File: src/rtl/alu_seq_core.sv
// alu_seq_core
//   Button-sequenced operand loader and ALU. Operand A is loaded on one
//   execute press. The next press loads B, latches op and launches the
//   operation. MUL (shift-add) and DIV (restoring) take WIDTH cycles; all
//   other ops complete in one RUN cycle.
// Ports
//   clk, reset      clock; asynchronous active-low reset
//   btn_exec, clr   asynchronous button levels, synchronised internally
//   op, din         operation select and operand input
//   a_q, b_q        operand registers
//   y, y_hi         result low half; MUL high half / DIV remainder
//   carry, zero, ovf, err  status flags
//   busy, done      RUN indicator; one-cycle completion pulse
//   state_o         0=LOAD_A 1=LOAD_B 2=RUN 3=DONE
module alu_seq_core #(
  parameter int unsigned WIDTH       = 8,
  parameter int unsigned SYNC_STAGES = 2
) (
  input  logic             clk,
  input  logic             reset,
  input  logic             btn_exec,
  input  logic             clr,
  input  logic [3:0]       op,
  input  logic [WIDTH-1:0] din,
  output logic [WIDTH-1:0] a_q,
  output logic [WIDTH-1:0] b_q,
  output logic [WIDTH-1:0] y,
  output logic [WIDTH-1:0] y_hi,
  output logic             carry,
  output logic             zero,
  output logic             ovf,
  output logic             err,
  output logic             busy,
  output logic             done,
  output logic [1:0]       state_o
);

  localparam int unsigned CW = (WIDTH > 1) ? $clog2(WIDTH) : 1;

  localparam logic [3:0] OP_ADD = 4'd0;
  localparam logic [3:0] OP_SUB = 4'd1;
  localparam logic [3:0] OP_AND = 4'd2;
  localparam logic [3:0] OP_OR  = 4'd3;
  localparam logic [3:0] OP_XOR = 4'd4;
  localparam logic [3:0] OP_NOT = 4'd5;
  localparam logic [3:0] OP_SHL = 4'd6;
  localparam logic [3:0] OP_SHR = 4'd7;
  localparam logic [3:0] OP_MUL = 4'd8;
  localparam logic [3:0] OP_DIV = 4'd9;

  typedef enum logic [1:0] {
    LOAD_A = 2'd0,
    LOAD_B = 2'd1,
    RUN    = 2'd2,
    DONE   = 2'd3
  } state_t;

  state_t               state;
  logic [SYNC_STAGES-1:0] exec_sync;
  logic [SYNC_STAGES-1:0] clr_sync;
  logic                 exec_prev;
  logic                 press;
  logic                 clr_s;
  logic [3:0]           op_q;
  logic [WIDTH-1:0]     work_hi;
  logic [WIDTH-1:0]     work_lo;
  logic [CW-1:0]        cnt;

  logic [WIDTH:0]       sum_ext;
  logic [WIDTH:0]       diff_ext;
  logic [WIDTH:0]       mul_sum;
  logic [WIDTH-1:0]     mul_hi_nxt;
  logic [WIDTH-1:0]     mul_lo_nxt;
  logic [WIDTH:0]       div_shift;
  logic [WIDTH:0]       div_sub;
  logic                 div_ge;
  logic [WIDTH-1:0]     div_rem_nxt;
  logic [WIDTH-1:0]     div_quo_nxt;
  logic                 is_multi;
  logic                 last;

  logic [WIDTH-1:0]     r_y;
  logic [WIDTH-1:0]     r_hi;
  logic                 r_c;
  logic                 r_v;
  logic                 r_e;

  assign clr_s   = clr_sync[SYNC_STAGES-1];
  assign press   = exec_sync[SYNC_STAGES-1] & ~exec_prev;
  assign busy    = (state == RUN);
  assign state_o = state;

  // MUL: work_hi:work_lo holds the partial product, multiplier shifts out of work_lo.
  // DIV: work_hi holds the partial remainder, dividend shifts out of work_lo as the
  // quotient shifts in.
  always_comb begin
    mul_sum     = {1'b0, work_hi} + (work_lo[0] ? {1'b0, a_q} : '0);
    mul_hi_nxt  = mul_sum[WIDTH:1];
    mul_lo_nxt  = {mul_sum[0], work_lo[WIDTH-1:1]};
    div_shift   = {work_hi, work_lo[WIDTH-1]};
    div_ge      = (div_shift >= {1'b0, b_q});
    div_sub     = div_shift - {1'b0, b_q};
    div_rem_nxt = div_ge ? div_sub[WIDTH-1:0] : div_shift[WIDTH-1:0];
    div_quo_nxt = {work_lo[WIDTH-2:0], div_ge};
    is_multi    = (op_q == OP_MUL) || ((op_q == OP_DIV) && (b_q != '0));
    last        = !is_multi || (cnt == '0);
  end

  always_comb begin
    sum_ext  = {1'b0, a_q} + {1'b0, b_q};
    diff_ext = {1'b0, a_q} - {1'b0, b_q};
    r_y  = '0;
    r_hi = '0;
    r_c  = 1'b0;
    r_v  = 1'b0;
    r_e  = 1'b0;
    case (op_q)
      OP_ADD: begin
        r_y = sum_ext[WIDTH-1:0];
        r_c = sum_ext[WIDTH];
        r_v = (a_q[WIDTH-1] == b_q[WIDTH-1]) && (sum_ext[WIDTH-1] != a_q[WIDTH-1]);
      end
      OP_SUB: begin
        r_y = diff_ext[WIDTH-1:0];
        r_c = diff_ext[WIDTH];
        r_v = (a_q[WIDTH-1] != b_q[WIDTH-1]) && (diff_ext[WIDTH-1] != a_q[WIDTH-1]);
      end
      OP_AND: r_y = a_q & b_q;
      OP_OR:  r_y = a_q | b_q;
      OP_XOR: r_y = a_q ^ b_q;
      OP_NOT: r_y = ~a_q;
      OP_SHL: begin
        r_y = {a_q[WIDTH-2:0], 1'b0};
        r_c = a_q[WIDTH-1];
      end
      OP_SHR: begin
        r_y = {1'b0, a_q[WIDTH-1:1]};
        r_c = a_q[0];
      end
      OP_MUL: begin
        r_y  = mul_lo_nxt;
        r_hi = mul_hi_nxt;
        r_v  = (mul_hi_nxt != '0);
      end
      OP_DIV: begin
        if (b_q == '0) begin
          r_y  = '1;
          r_hi = a_q;
          r_e  = 1'b1;
        end else begin
          r_y  = div_quo_nxt;
          r_hi = div_rem_nxt;
        end
      end
      default: r_e = 1'b1;
    endcase
  end

  always_ff @(posedge clk or negedge reset) begin
    if (!reset) begin
      exec_sync <= '0;
      clr_sync  <= '0;
      exec_prev <= 1'b0;
    end else begin
      exec_sync <= {exec_sync[SYNC_STAGES-2:0], btn_exec};
      clr_sync  <= {clr_sync[SYNC_STAGES-2:0], clr};
      exec_prev <= exec_sync[SYNC_STAGES-1];
    end
  end

  always_ff @(posedge clk or negedge reset) begin
    if (!reset) begin
      state   <= LOAD_A;
      a_q     <= '0;
      b_q     <= '0;
      y       <= '0;
      y_hi    <= '0;
      carry   <= 1'b0;
      zero    <= 1'b0;
      ovf     <= 1'b0;
      err     <= 1'b0;
      done    <= 1'b0;
      op_q    <= '0;
      work_hi <= '0;
      work_lo <= '0;
      cnt     <= '0;
    end else begin
      done <= 1'b0;
      if (clr_s) begin
        state   <= LOAD_A;
        a_q     <= '0;
        b_q     <= '0;
        y       <= '0;
        y_hi    <= '0;
        carry   <= 1'b0;
        zero    <= 1'b0;
        ovf     <= 1'b0;
        err     <= 1'b0;
        work_hi <= '0;
        work_lo <= '0;
        cnt     <= '0;
      end else begin
        case (state)
          LOAD_A: begin
            if (press) begin
              a_q   <= din;
              state <= LOAD_B;
            end
          end
          LOAD_B: begin
            if (press) begin
              b_q     <= din;
              op_q    <= op;
              work_hi <= '0;
              work_lo <= (op == OP_MUL) ? din : a_q;
              cnt     <= CW'(WIDTH - 1);
              state   <= RUN;
            end
          end
          RUN: begin
            if (is_multi) begin
              work_hi <= (op_q == OP_MUL) ? mul_hi_nxt : div_rem_nxt;
              work_lo <= (op_q == OP_MUL) ? mul_lo_nxt : div_quo_nxt;
              if (cnt != '0) cnt <= cnt - CW'(1);
            end
            if (last) begin
              y     <= r_y;
              y_hi  <= r_hi;
              carry <= r_c;
              ovf   <= r_v;
              err   <= r_e;
              zero  <= (r_y == '0);
              done  <= 1'b1;
              state <= DONE;
            end
          end
          DONE: begin
            if (press) begin
              a_q   <= din;
              state <= LOAD_B;
            end
          end
          default: state <= LOAD_A;
        endcase
      end
    end
  end

endmodule

File: config.mk
export PLATFORM = asap7
export DESIGN_NAME = alu_seq_core
export DESIGN_NICKNAME = d
export VERILOG_FILES = /design/src/rtl/alu_seq_core.sv
export SDC_FILE = /design/constraint.sdc
export NUM_CORES = 1
export LEC_CHECK = 0
export ABC_AREA = 1
export BUFFER_PORTS_ARGS = -buffer_cell BUFx2_ASAP7_75t_R
export CORE_ASPECT_RATIO = 1.75
export CORE_MARGIN = 0.75
export CORE_UTILIZATION = 55
export CORNER = TC
export CTS_CLUSTER_SIZE = 14
export DETAILED_ROUTE_END_ITERATION = 10
export GPL_ROUTABILITY_DRIVEN = 0
export PLACE_DENSITY = 0.82
export SYNTH_ARGS = -nofsm -noshare
export SYNTH_HDL_FRONTEND = slang
export SYNTH_SLANG_ARGS = --single-unit
File: constraint.sdc
# times in ps, capacitances in fF
create_clock -name clk -period 350 [get_ports clk]
set_input_delay 0 -clock clk [delete_from_list [all_inputs] [get_ports clk]]
set_output_delay 0 -clock clk [all_outputs]
set_load 3 [all_outputs]
==> reports/metrics.cfg, run 1 <==
[clocking]
cts_sinks=67
htree_levels=3
clock_tree.root_cell=BUFx4
clkSlewWorstSetupHoldPaths_ps=26
cts_buffer_depth=2
clock_latency_ps=67
cts_tree=built
cts_buffers=9

[logic_synthesis]
ys_top_cells_by_count=NAND2x1 (114), INVx1 (104), NOR2x1 (91)
synth-async-reset-ratio_pct=100
synth.largest_area_cell=DFFASRHQNx1
synth_area_um2=94.9
synth_ff_type=DFFASRHQNx1
yosys.cell_count.top_type=NAND2x1
syn_avg_cell_area_um2=0.121
syn_inst=786
ys_types=43
ys_top_cells_by_area=DFFASRHQNx1 (27%), NAND2x1 (11%), NOR2x1 (8.4%)
ys.warnings.count=1
synth.top_cell.area_share_pct=26.8
ys_seq_area_share_pct=26.8
ys_seq_elements=67

[placement]
io_buffers=55
dp_hpwl_um=2070
place_inst=1095

[floorplanning]
num_rows=64
initial_core_util_pct=55.6
die_area_um2=216
io_pins=56
core_area_um2=171
die_y_um=18.9
die_w_um=11.4

[drt]
drc=0
vias=8034
m2Wirelength_um=667
first_pass_iters=4
wl_um=2610
ant_nets=0
drtIter0Drc=145
top_layer_used=M7
wl_m4_um=263
vias_per_cell=6.82
wire_per_inst_um=2.22
wl_m3_um=1470

[job]
maxCapViolCount=0

[critical_path]
crit_required_ps=397
slowest_delay_ps=76
cp-start-kind=flop
path_cells=INVx4, FAx1, OR3x1, NAND2x1, FAx1, INVx1, AO21x1, AO21x1, NAND2x1, NOR2x1, OAI21x1, NOR2x1, NAND3x1, OAI21x1
arrival_ps=413
path_class=flop to flop
end_kind=flop
path_max_fanout=2
crit_family=simple AND/OR/NAND/NOR gates
cp_slowest_cell=DFFASRHQNx1
worst-path-buf-inv=2

[timing]
fin_skew_ps=4.84
hold_viol=0
relSlewSlack_pct=17.1
worstMarginPinSlew_ps=265
setup_viol=12
tns_ps=-35.5
drv_slew=0
rsz0062_at_grt=yes
min_period_ps=366
layout_setup_ws_ps=-15.7
fmaxAchievable_ghz=2.73
fin_crit_sh_pct=104

[min_path]
min_path_type=input pin to flop

[layout]
drive_gt1_share_pct=33.9
fin_nets=1066
area_growth_pct=24.4
stdcell_count=1178
diodes=0
fin_util_pct=69.2

[pwr]
p_leak_nw=106
p_per_area_nw_per_um2=9500
total_power_mw=1.12
peakVddDrop_uv=3210

[grt]
grt_pass1_vias=7597
grt_max_degree=68
overflow=0
grt_pass1_wl_um=3880
gr-usage-all-layers_pct=14.6

[run_status]
status=finished with violations
violations=negative setup slack

## final timing paths
| check | start | end | slack (ps) | cells after the start |
|---|---|---|---|---|
| worst min-delay path | din[2] | a_q[2]$_DFFE_PN0P_ | 2 | 5 |
| max in group asynchronous | reset | b_q[5]$_DFFE_PN0P_ | 270 | 4 |
| worst max-delay path | a_q[1]$_DFFE_PN0P_ | zero$_DFFE_PN0P_ | -16 | 14 |
| worst min register to register | clr_sync[0]$_DFF_PN0_ | clr_sync[1]$_DFF_PN0_ | 45 | 1 |
| min in group asynchronous | reset | done$_DFF_PN0_ | 5 | 4 |
| worst max register to register | a_q[1]$_DFFE_PN0P_ | zero$_DFFE_PN0P_ | -16 | 14 |
## sequential cells by signal, indices dropped and copies added, names as in the netlist, 3 cells and up
register  count
y_hi          8
work_hi       8
b_q           8
work_lo       8
op_q          4
a_q           8
cnt           3
y             8
## tightest hold or removal path: stages
cell	delay, ps
BUFx2	15
BUFx2	17
BUFx2	20
AND3x1	17
AO21x1	17
## layout by cell type, fill, tap and decap left out, drive strengths merged, types with 7 or more instances in the layout
master     Yosys  layout
AO22          13      13
DFFASRHQN     67      67
NAND3         10      10
XOR2          22      22
AOI21         42      42
NOR2          97      97
AND3          27      27
NAND2        123     124
TIEHI          1      67
INV          123     129
OA21          26      26
AO32           7       7
OR3            8       8
BUF           32     222
AOI22          7       7
AND2          16      16
OAI21         53      53
AO21          70      70
## repair_timing
action	in CTS	in global routing
setup buffers	0	19
gates resized for setup	0	20
setup endpoints to repair	2	31
gates cloned	0	1
hold buffers	47	0
endpoints found under the hold margin	96	0
pin swaps	5	23
## cells by family (layout without fill, tap and decap cells)
family	after synthesis	count (layout)	synth area share [%]
adders and majority gates	9	9	1.63
AOI/OAI and AO/OA	230	230	26.7
and+or+nand+nor	296	297	29.7
xor gates and xnor gates	28	28	4.73
DFF	67	67	26.8
other	1	67	0.0461
buffers and inverters	155	352	10.4
## layout make-up
type / count / area, um^2
Clock buffer: 9 / 0.919
Clock inverter: 7 / 0.831
Fill cell: 883 / 52.7
Inverter: 123 / 6.12
Multi-Input combinational cell: 564 / 60.1
Sequential cell: 67 / 25.4
Tap cell: 128 / 3.73
Tie cell: 67 / 2.93
Timing Repair Buffer: 213 / 18.1
## where the power goes
group / internal (mW) / switching [mW]
Sequential: 0.194 / 0.0305
Clock: 0.0567 / 0.0977
Combinational: 0.307 / 0.436
## through the flow
stage	worst slack (ps)	hold slack (ps)	cell area, um^2
floorplan	-22.4	-21.2	97.9
global placement	-8.50	5.83	110
detailed placement	-13.4	6.45	110
CTS	-12.2	0.528	116
global route	-27.3	0.374	118
finish	-15.7	2.30	118
## metal layers
layer / up-vias / track usage (%)
M2: 4288 / 24.7
M6: 4 / 0
M4: 122 / 2.43
M1: 2987 / -
M3: 628 / 34.2
M7: - / 0.387
M5: 5 / 8.48
Power figures use the tool's default switching activity.
==> run 2: changes to the inputs <==
- CORE_ASPECT_RATIO: 1.75 -> 0.7
==> run 2 against run 1 <==
  * The run still ends with negative setup slack unresolved
  * Maximum frequency shrank 0.17%
  * Hold slack lost 0.89 ps
  * Power shrank 2.0%
  * Combinational power shrank 3.8%
  * Non-clock buffer count shrank 8
  * Cell area shrank 1.8%
  * Global-route usage shrank 0.40 points
  * Flip-flop and latch count is the same
  * Final cell count shrank 4.8%
  * Register-to-register slack is essentially flat
  * Largest cell class unchanged
  * Largest power group unchanged
==> reports/metrics.cfg, run 2 (same netlist as run 1, synthesis figures left out) <==
[layout]
drive_gt1_share_pct=32.9  ; -0.99 points
final_common_cell=NAND2x1
fin_nets=1058  ; -0.75%
area_growth_pct=22.1
design_area_um2=116  ; -1.8%
diodes=0  ; unchanged
mostFrequentLayoutCells=NAND2x1 (113), BUFx2 (105), INVx1 (103)

[drt]
wl_m4_um=487  ; +85%
vias=7990  ; -0.55%
first_pass_iters=4  ; unchanged
wl_m3_um=1090  ; -26%
wire_per_inst_um=2.20  ; -0.95%
top_layer_used=M5
ant_nets=0  ; unchanged
m2Wirelength_um=866  ; +30%
vias_per_cell=7.12  ; +4.4%
drc=0  ; unchanged
drtIter0Drc=191  ; +32%
wl_um=2470  ; -5.7%

[floorplanning]
initial_core_util_pct=56.1  ; +0.54 points
num_rows=40  ; -38%
die_y_um=12.5  ; -34%
die_w_um=17.2  ; +50%
die_area_um2=215  ; -0.43%
io_pins=56  ; unchanged
core_area_um2=169  ; -0.96%

[clocking]
clkSlewWorstSetupHoldPaths_ps=28  ; +2 ps
clock_latency_ps=67  ; about the same
cts_sinks=67  ; unchanged
cts_buffer_depth=2  ; unchanged
cts_tree=built
cts_buffers=9  ; unchanged
htree_levels=3  ; unchanged
clock_tree.root_cell=BUFx4

[critical_path]
crit_required_ps=398  ; about the same
path_max_fanout=2  ; unchanged
arrival_ps=414  ; about the same
r2r_start=b_q[0]$_DFFE_PN0P_
rr_endpoint=zero$_DFFE_PN0P_
reg2reg_slack_ps=-16  ; about the same
end_kind=flop
cp-start-kind=flop
path_class=flop to flop
reg2reg_depth=14  ; unchanged

[pwr]
p_leak_nw=104  ; -1.8%
peakVddDrop_uv=5490  ; +71%
total_power_mw=1.10  ; -2.0%
p_per_area_nw_per_um2=9480  ; -0.15%

[timing]
layout_setup_ws_ps=-16.3  ; -0.639 ps
fin_crit_sh_pct=105  ; +0.18 points
relSlewSlack_pct=54.6  ; +37 points
setup_viol=7  ; -5
fin_skew_ps=5.25  ; +0.408 ps
hold_viol=0  ; unchanged
worstMarginPinSlew_ps=145  ; -120 ps
fmaxAchievable_ghz=2.73  ; -0.17%
drv_slew=0  ; unchanged
min_period_ps=366  ; +0.640 ps
rsz0062_at_grt=yes

[grt]
overflow=0  ; unchanged
gr-usage-all-layers_pct=14.2  ; -0.40 points
grt_pass1_vias=6906  ; -9.1%
grt_pass1_wl_um=3760  ; -3.3%
grt_max_degree=33  ; -51%

[job]
maxCapViolCount=0  ; unchanged

[placement]
placed_area_um2=108  ; -2.2%
dp_hpwl_um=1930  ; -6.7%
io_buffers=55  ; unchanged

[min_path]
hold_path_depth=5  ; unchanged
holdPathEnd=a_q[6]$_DFFE_PN0P_
hp-start=din[6]
min_path_type=input pin to flop

[run_status]
violations=negative setup slack
status=finished with violations

==> run 2: critical path: stages, from the launching register on <==
cell and delay, ps:
DFFASRHQNx1 70, NOR2x1 23, FAx1 32, OR3x1 43
NAND2x1 20, FAx1 20, INVx1 19, AO21x1 19
AO21x1 20, NAND2x1 11, NOR2x1 13, OAI21x1 15
NOR2x1 16, NAND3x1 12, OAI21x1 12
==> run 2: cell type report <==
class,count,area (um^2)
clock buffers,9,0.919
clock inverters,7,1.15
fillers,873,53.2
inverters,123,6.12
multi-input cells,564,59.9
flip-flops and latches,67,25.4
well taps,80,2.33
tie cells,67,2.93
repair buffers,205,17.1
==> run 2: layer usage <==
metal  track usage, %  vias up
M2               35.7     4197
M3               25.8      782
M5               1.54        0
M6                  0        0
M7                  0        -
M1                  -     2971
M4               6.25       40
==> run 2: worst max path at each step <==
stage | start | to | cells after the start
floorplan | b_q[1]$_DFFE_PN0P_ | zero$_DFFE_PN0P_ | 14
CTS | b_q[0]$_DFFE_PN0P_ | zero$_DFFE_PN0P_ | 14
global route | b_q[0]$_DFFE_PN0P_ | zero$_DFFE_PN0P_ | 14
global placement | b_q[3]$_DFFE_PN0P_ | y_hi[1]$_DFFE_PN0P_ | 12
finish | b_q[0]$_DFFE_PN0P_ | zero$_DFFE_PN0P_ | 14
detailed placement | b_q[0]$_DFFE_PN0P_ | zero$_DFFE_PN0P_ | 14
==> run 2: stage by stage <==
step                worst slack (ps)  instances  util (%)  setup TNS [ps]  hold WS [ps]
floorplan                      -22.4        852         -           -45.9         -21.2
global placement               -3.44       1038      63.8           -13.0          5.47
detailed placement             -10.4       1038      63.8           -45.3          5.46
CTS                            -11.1       1113      67.7           -17.9         0.397
global route                   -21.5       1122      68.5            -176         0.616
finish                         -16.3       1122      68.5           -48.4          1.41
==> run 2: what timing repair did <==
item / CTS / global route
endpoints found under the hold margin: 61 / 0
setup buffers: 9 / 8
hold buffers: 50 / 0
resized for setup: 2 / 13
pin swaps: 11 / 13
gates cloned: 0 / 1
setup endpoints to repair: 13 / 27
==> run 2: where the power goes <==
group	leakage, nW	internal (mW)	switching (mW)
clock	1.98	0.0591	0.105
sequential	10.1	0.193	0.0272
combinational	92.3	0.288	0.427
total	104	0.540	0.559
==> run 3: changes to the inputs <==
- SKIP_LAST_GASP: default -> 1
==> run 3 against run 2 <==
  * The run still ends with negative setup slack unresolved
  * Cell area hardly changed
  * Maximum frequency is 0.56% lower
  * Sequential power barely moved
==> reports/metrics.cfg, run 3 (same netlist as run 1, synthesis figures left out) <==
[clocking]
cts_tree=built
cts_sinks=67  ; unchanged
clkSlewWorstSetupHoldPaths_ps=28  ; about the same
htree_levels=3  ; unchanged
cts_buffer_depth=2  ; unchanged
cts_buffers=9  ; unchanged
clock_tree.root_cell=BUFx4
clock_latency_ps=67  ; about the same

[job]
maxCapViolCount=0  ; unchanged

[timing]
setup_viol=7  ; unchanged
fmaxAchievable_ghz=2.71  ; -0.56%
worstMarginPinSlew_ps=145  ; +0.150 ps
relSlewSlack_pct=54.6  ; about the same
fin_skew_ps=5.21  ; -0.0408 ps
tns_ps=-60.0  ; -11.6 ps
fin_crit_sh_pct=105  ; +0.59 points
hold_viol=0  ; unchanged
rsz0062_at_grt=yes
min_period_ps=368  ; +2.07 ps
drv_slew=0  ; unchanged
layout_setup_ws_ps=-18.4  ; -2.07 ps

[floorplanning]
num_rows=40  ; unchanged
io_pins=56  ; unchanged
die_w_um=17.2  ; unchanged
initial_core_util_pct=56.1  ; unchanged
die_y_um=12.5  ; unchanged
core_area_um2=169  ; unchanged
die_area_um2=215  ; unchanged

[layout]
fin_util_pct=68.5  ; about the same
stdcell_count=1122  ; unchanged
drive_gt1_share_pct=32.9  ; unchanged
area_growth_pct=22.1  ; about the same
fin_nets=1058  ; unchanged
mostFrequentLayoutCells=NAND2x1 (113), BUFx2 (105), INVx1 (103)
final_common_cell=NAND2x1
diodes=0  ; unchanged

[grt]
grt_use_m3_pct=25.8  ; unchanged
gr-usage-all-layers_pct=14.2  ; unchanged
overflow=0  ; unchanged
top_usage_layer=M2
grt_pass1_wl_um=3760  ; unchanged
grt_pass1_vias=6906  ; unchanged
use_m4_pct=6.25  ; unchanged
m2_usage_pct=35.7  ; unchanged
grt_max_degree=33  ; unchanged

[drt]
drc=0  ; unchanged
wire_per_inst_um=2.19  ; -0.16%
m2Wirelength_um=876  ; +1.2%
drtIter0Drc=232  ; +21%
wl_um=2460  ; -0.16%
vias=7983  ; -0.088%
vias_per_cell=7.11  ; about the same
wl_m4_um=478  ; -1.8%
ant_nets=0  ; unchanged
wl_m3_um=1080  ; -0.55%
first_pass_iters=4  ; unchanged

[pwr]
seq_power_share_pct=20.1  ; about the same
internal_power_uw=540  ; about the same
switchingPower_uw=559  ; about the same
p_leak_nw=104  ; about the same
netSwitchingFraction_pct=50.9  ; about the same
peakVddDrop_uv=5490  ; about the same
power_frac_comb_pct=65.0  ; about the same
clkPwrFrac_pct=14.9  ; about the same
p_per_area_nw_per_um2=9480  ; about the same

[critical_path]
crit_required_ps=398  ; about the same
cp-startpoint=b_q[0]$_DFFE_PN0P_
cp-start-kind=flop
r2r_start=b_q[0]$_DFFE_PN0P_
path_class=flop to flop
path_max_fanout=2  ; unchanged
end_kind=flop
arrival_ps=416  ; +2 ps

[min_path]
hp-start=din[6]
min_path_type=input pin to flop

[placement]
dp_hpwl_um=1930  ; unchanged
io_buffers=55  ; unchanged
place_inst=1038  ; unchanged

[run_status]
violations=negative setup slack
status=finished with violations

==> run 3: through the flow <==
step | area, um^2 | worst slack, ps | power (mW) | hold slack (ps)
2_1_floorplan | 97.9 | -22.4 | 0.758 | -21.2
3_3_place_gp | 108 | -3.44 | 0.878 | 5.47
3_5_place_dp | 108 | -10.4 | 0.883 | 5.46
4_1_cts | 115 | -11.1 | 1.07 | 0.397
5_1_grt | 116 | -23.1 | 1.13 | 0.616
6_report | 116 | -18.4 | 1.10 | 1.18
==> run 3: cell type report <==
class	count	area, um^2
Inverter	123	6.12
Clock inverter	7	1.15
Fill cell	873	53.2
Timing Repair Buffer	205	17.1
Tap cell	80	2.33
Tie cell	67	2.93
Sequential cell	67	25.4
Clock buffer	9	0.919
Multi-Input combinational cell	564	59.9
==> run 3: worst max-delay path, stage by stage (launching register included) <==
cell,delay (ps)
DFFASRHQNx1,70
NOR2x1,24
FAx1,33
OR3x1,43
NAND2x1,20
FAx1,20
INVx1,19
AO21x1,19
AO21x1,20
NAND2x1,11
NOR2x1,13
OAI21x1,15
NOR2x1,16
NAND3x1,12
OAI21x1,12
==> run 3: worst paths after layout <==
| kind | endpoint | slack (ps) | depth (start not counted) |
|---|---|---|---|
| hold reg to reg | clr_sync[1]$_DFF_PN0_ | 45 | 1 |
| max in group asynchronous | y[6]$_DFFE_PN0P_ | 284 | 5 |
| hold / removal | a_q[6]$_DFFE_PN0P_ | 1 | 5 |
| setup reg to reg | zero$_DFFE_PN0P_ | -18 | 14 |
| min in group asynchronous | work_lo[7]$_DFFE_PN0P_ | 6 | 5 |
| setup / recovery | zero$_DFFE_PN0P_ | -18 | 14 |
==> run 3: timing repair <==
item	4_1_cts	5_1_grt
gates resized for setup	2	12
pin swaps	11	13
hold buffers	50	0
setup endpoints to repair	13	27
setup buffers	9	8
cloned	0	1
endpoints found under the hold margin	61	0
==> run 3: power groups by stage <==
stage                     Sequential, mW  Combinational, mW  Clock (mW)
after detailed placement           0.226              0.657           0
after global routing               0.222              0.740       0.171
after CTS                          0.221              0.686       0.164
after floorplan                    0.221              0.537           0
after global placement             0.225              0.653           0
final                              0.221              0.714       0.164
==> run 3: routing by layer <==
layer / up-vias / share of wire, %
M4: 36 / 19
M1: 2972 / -
M3: 780 / 44
M7: - / 0
M2: 4193 / 36
M5: 2 / 1.1
M6: 0 / 0
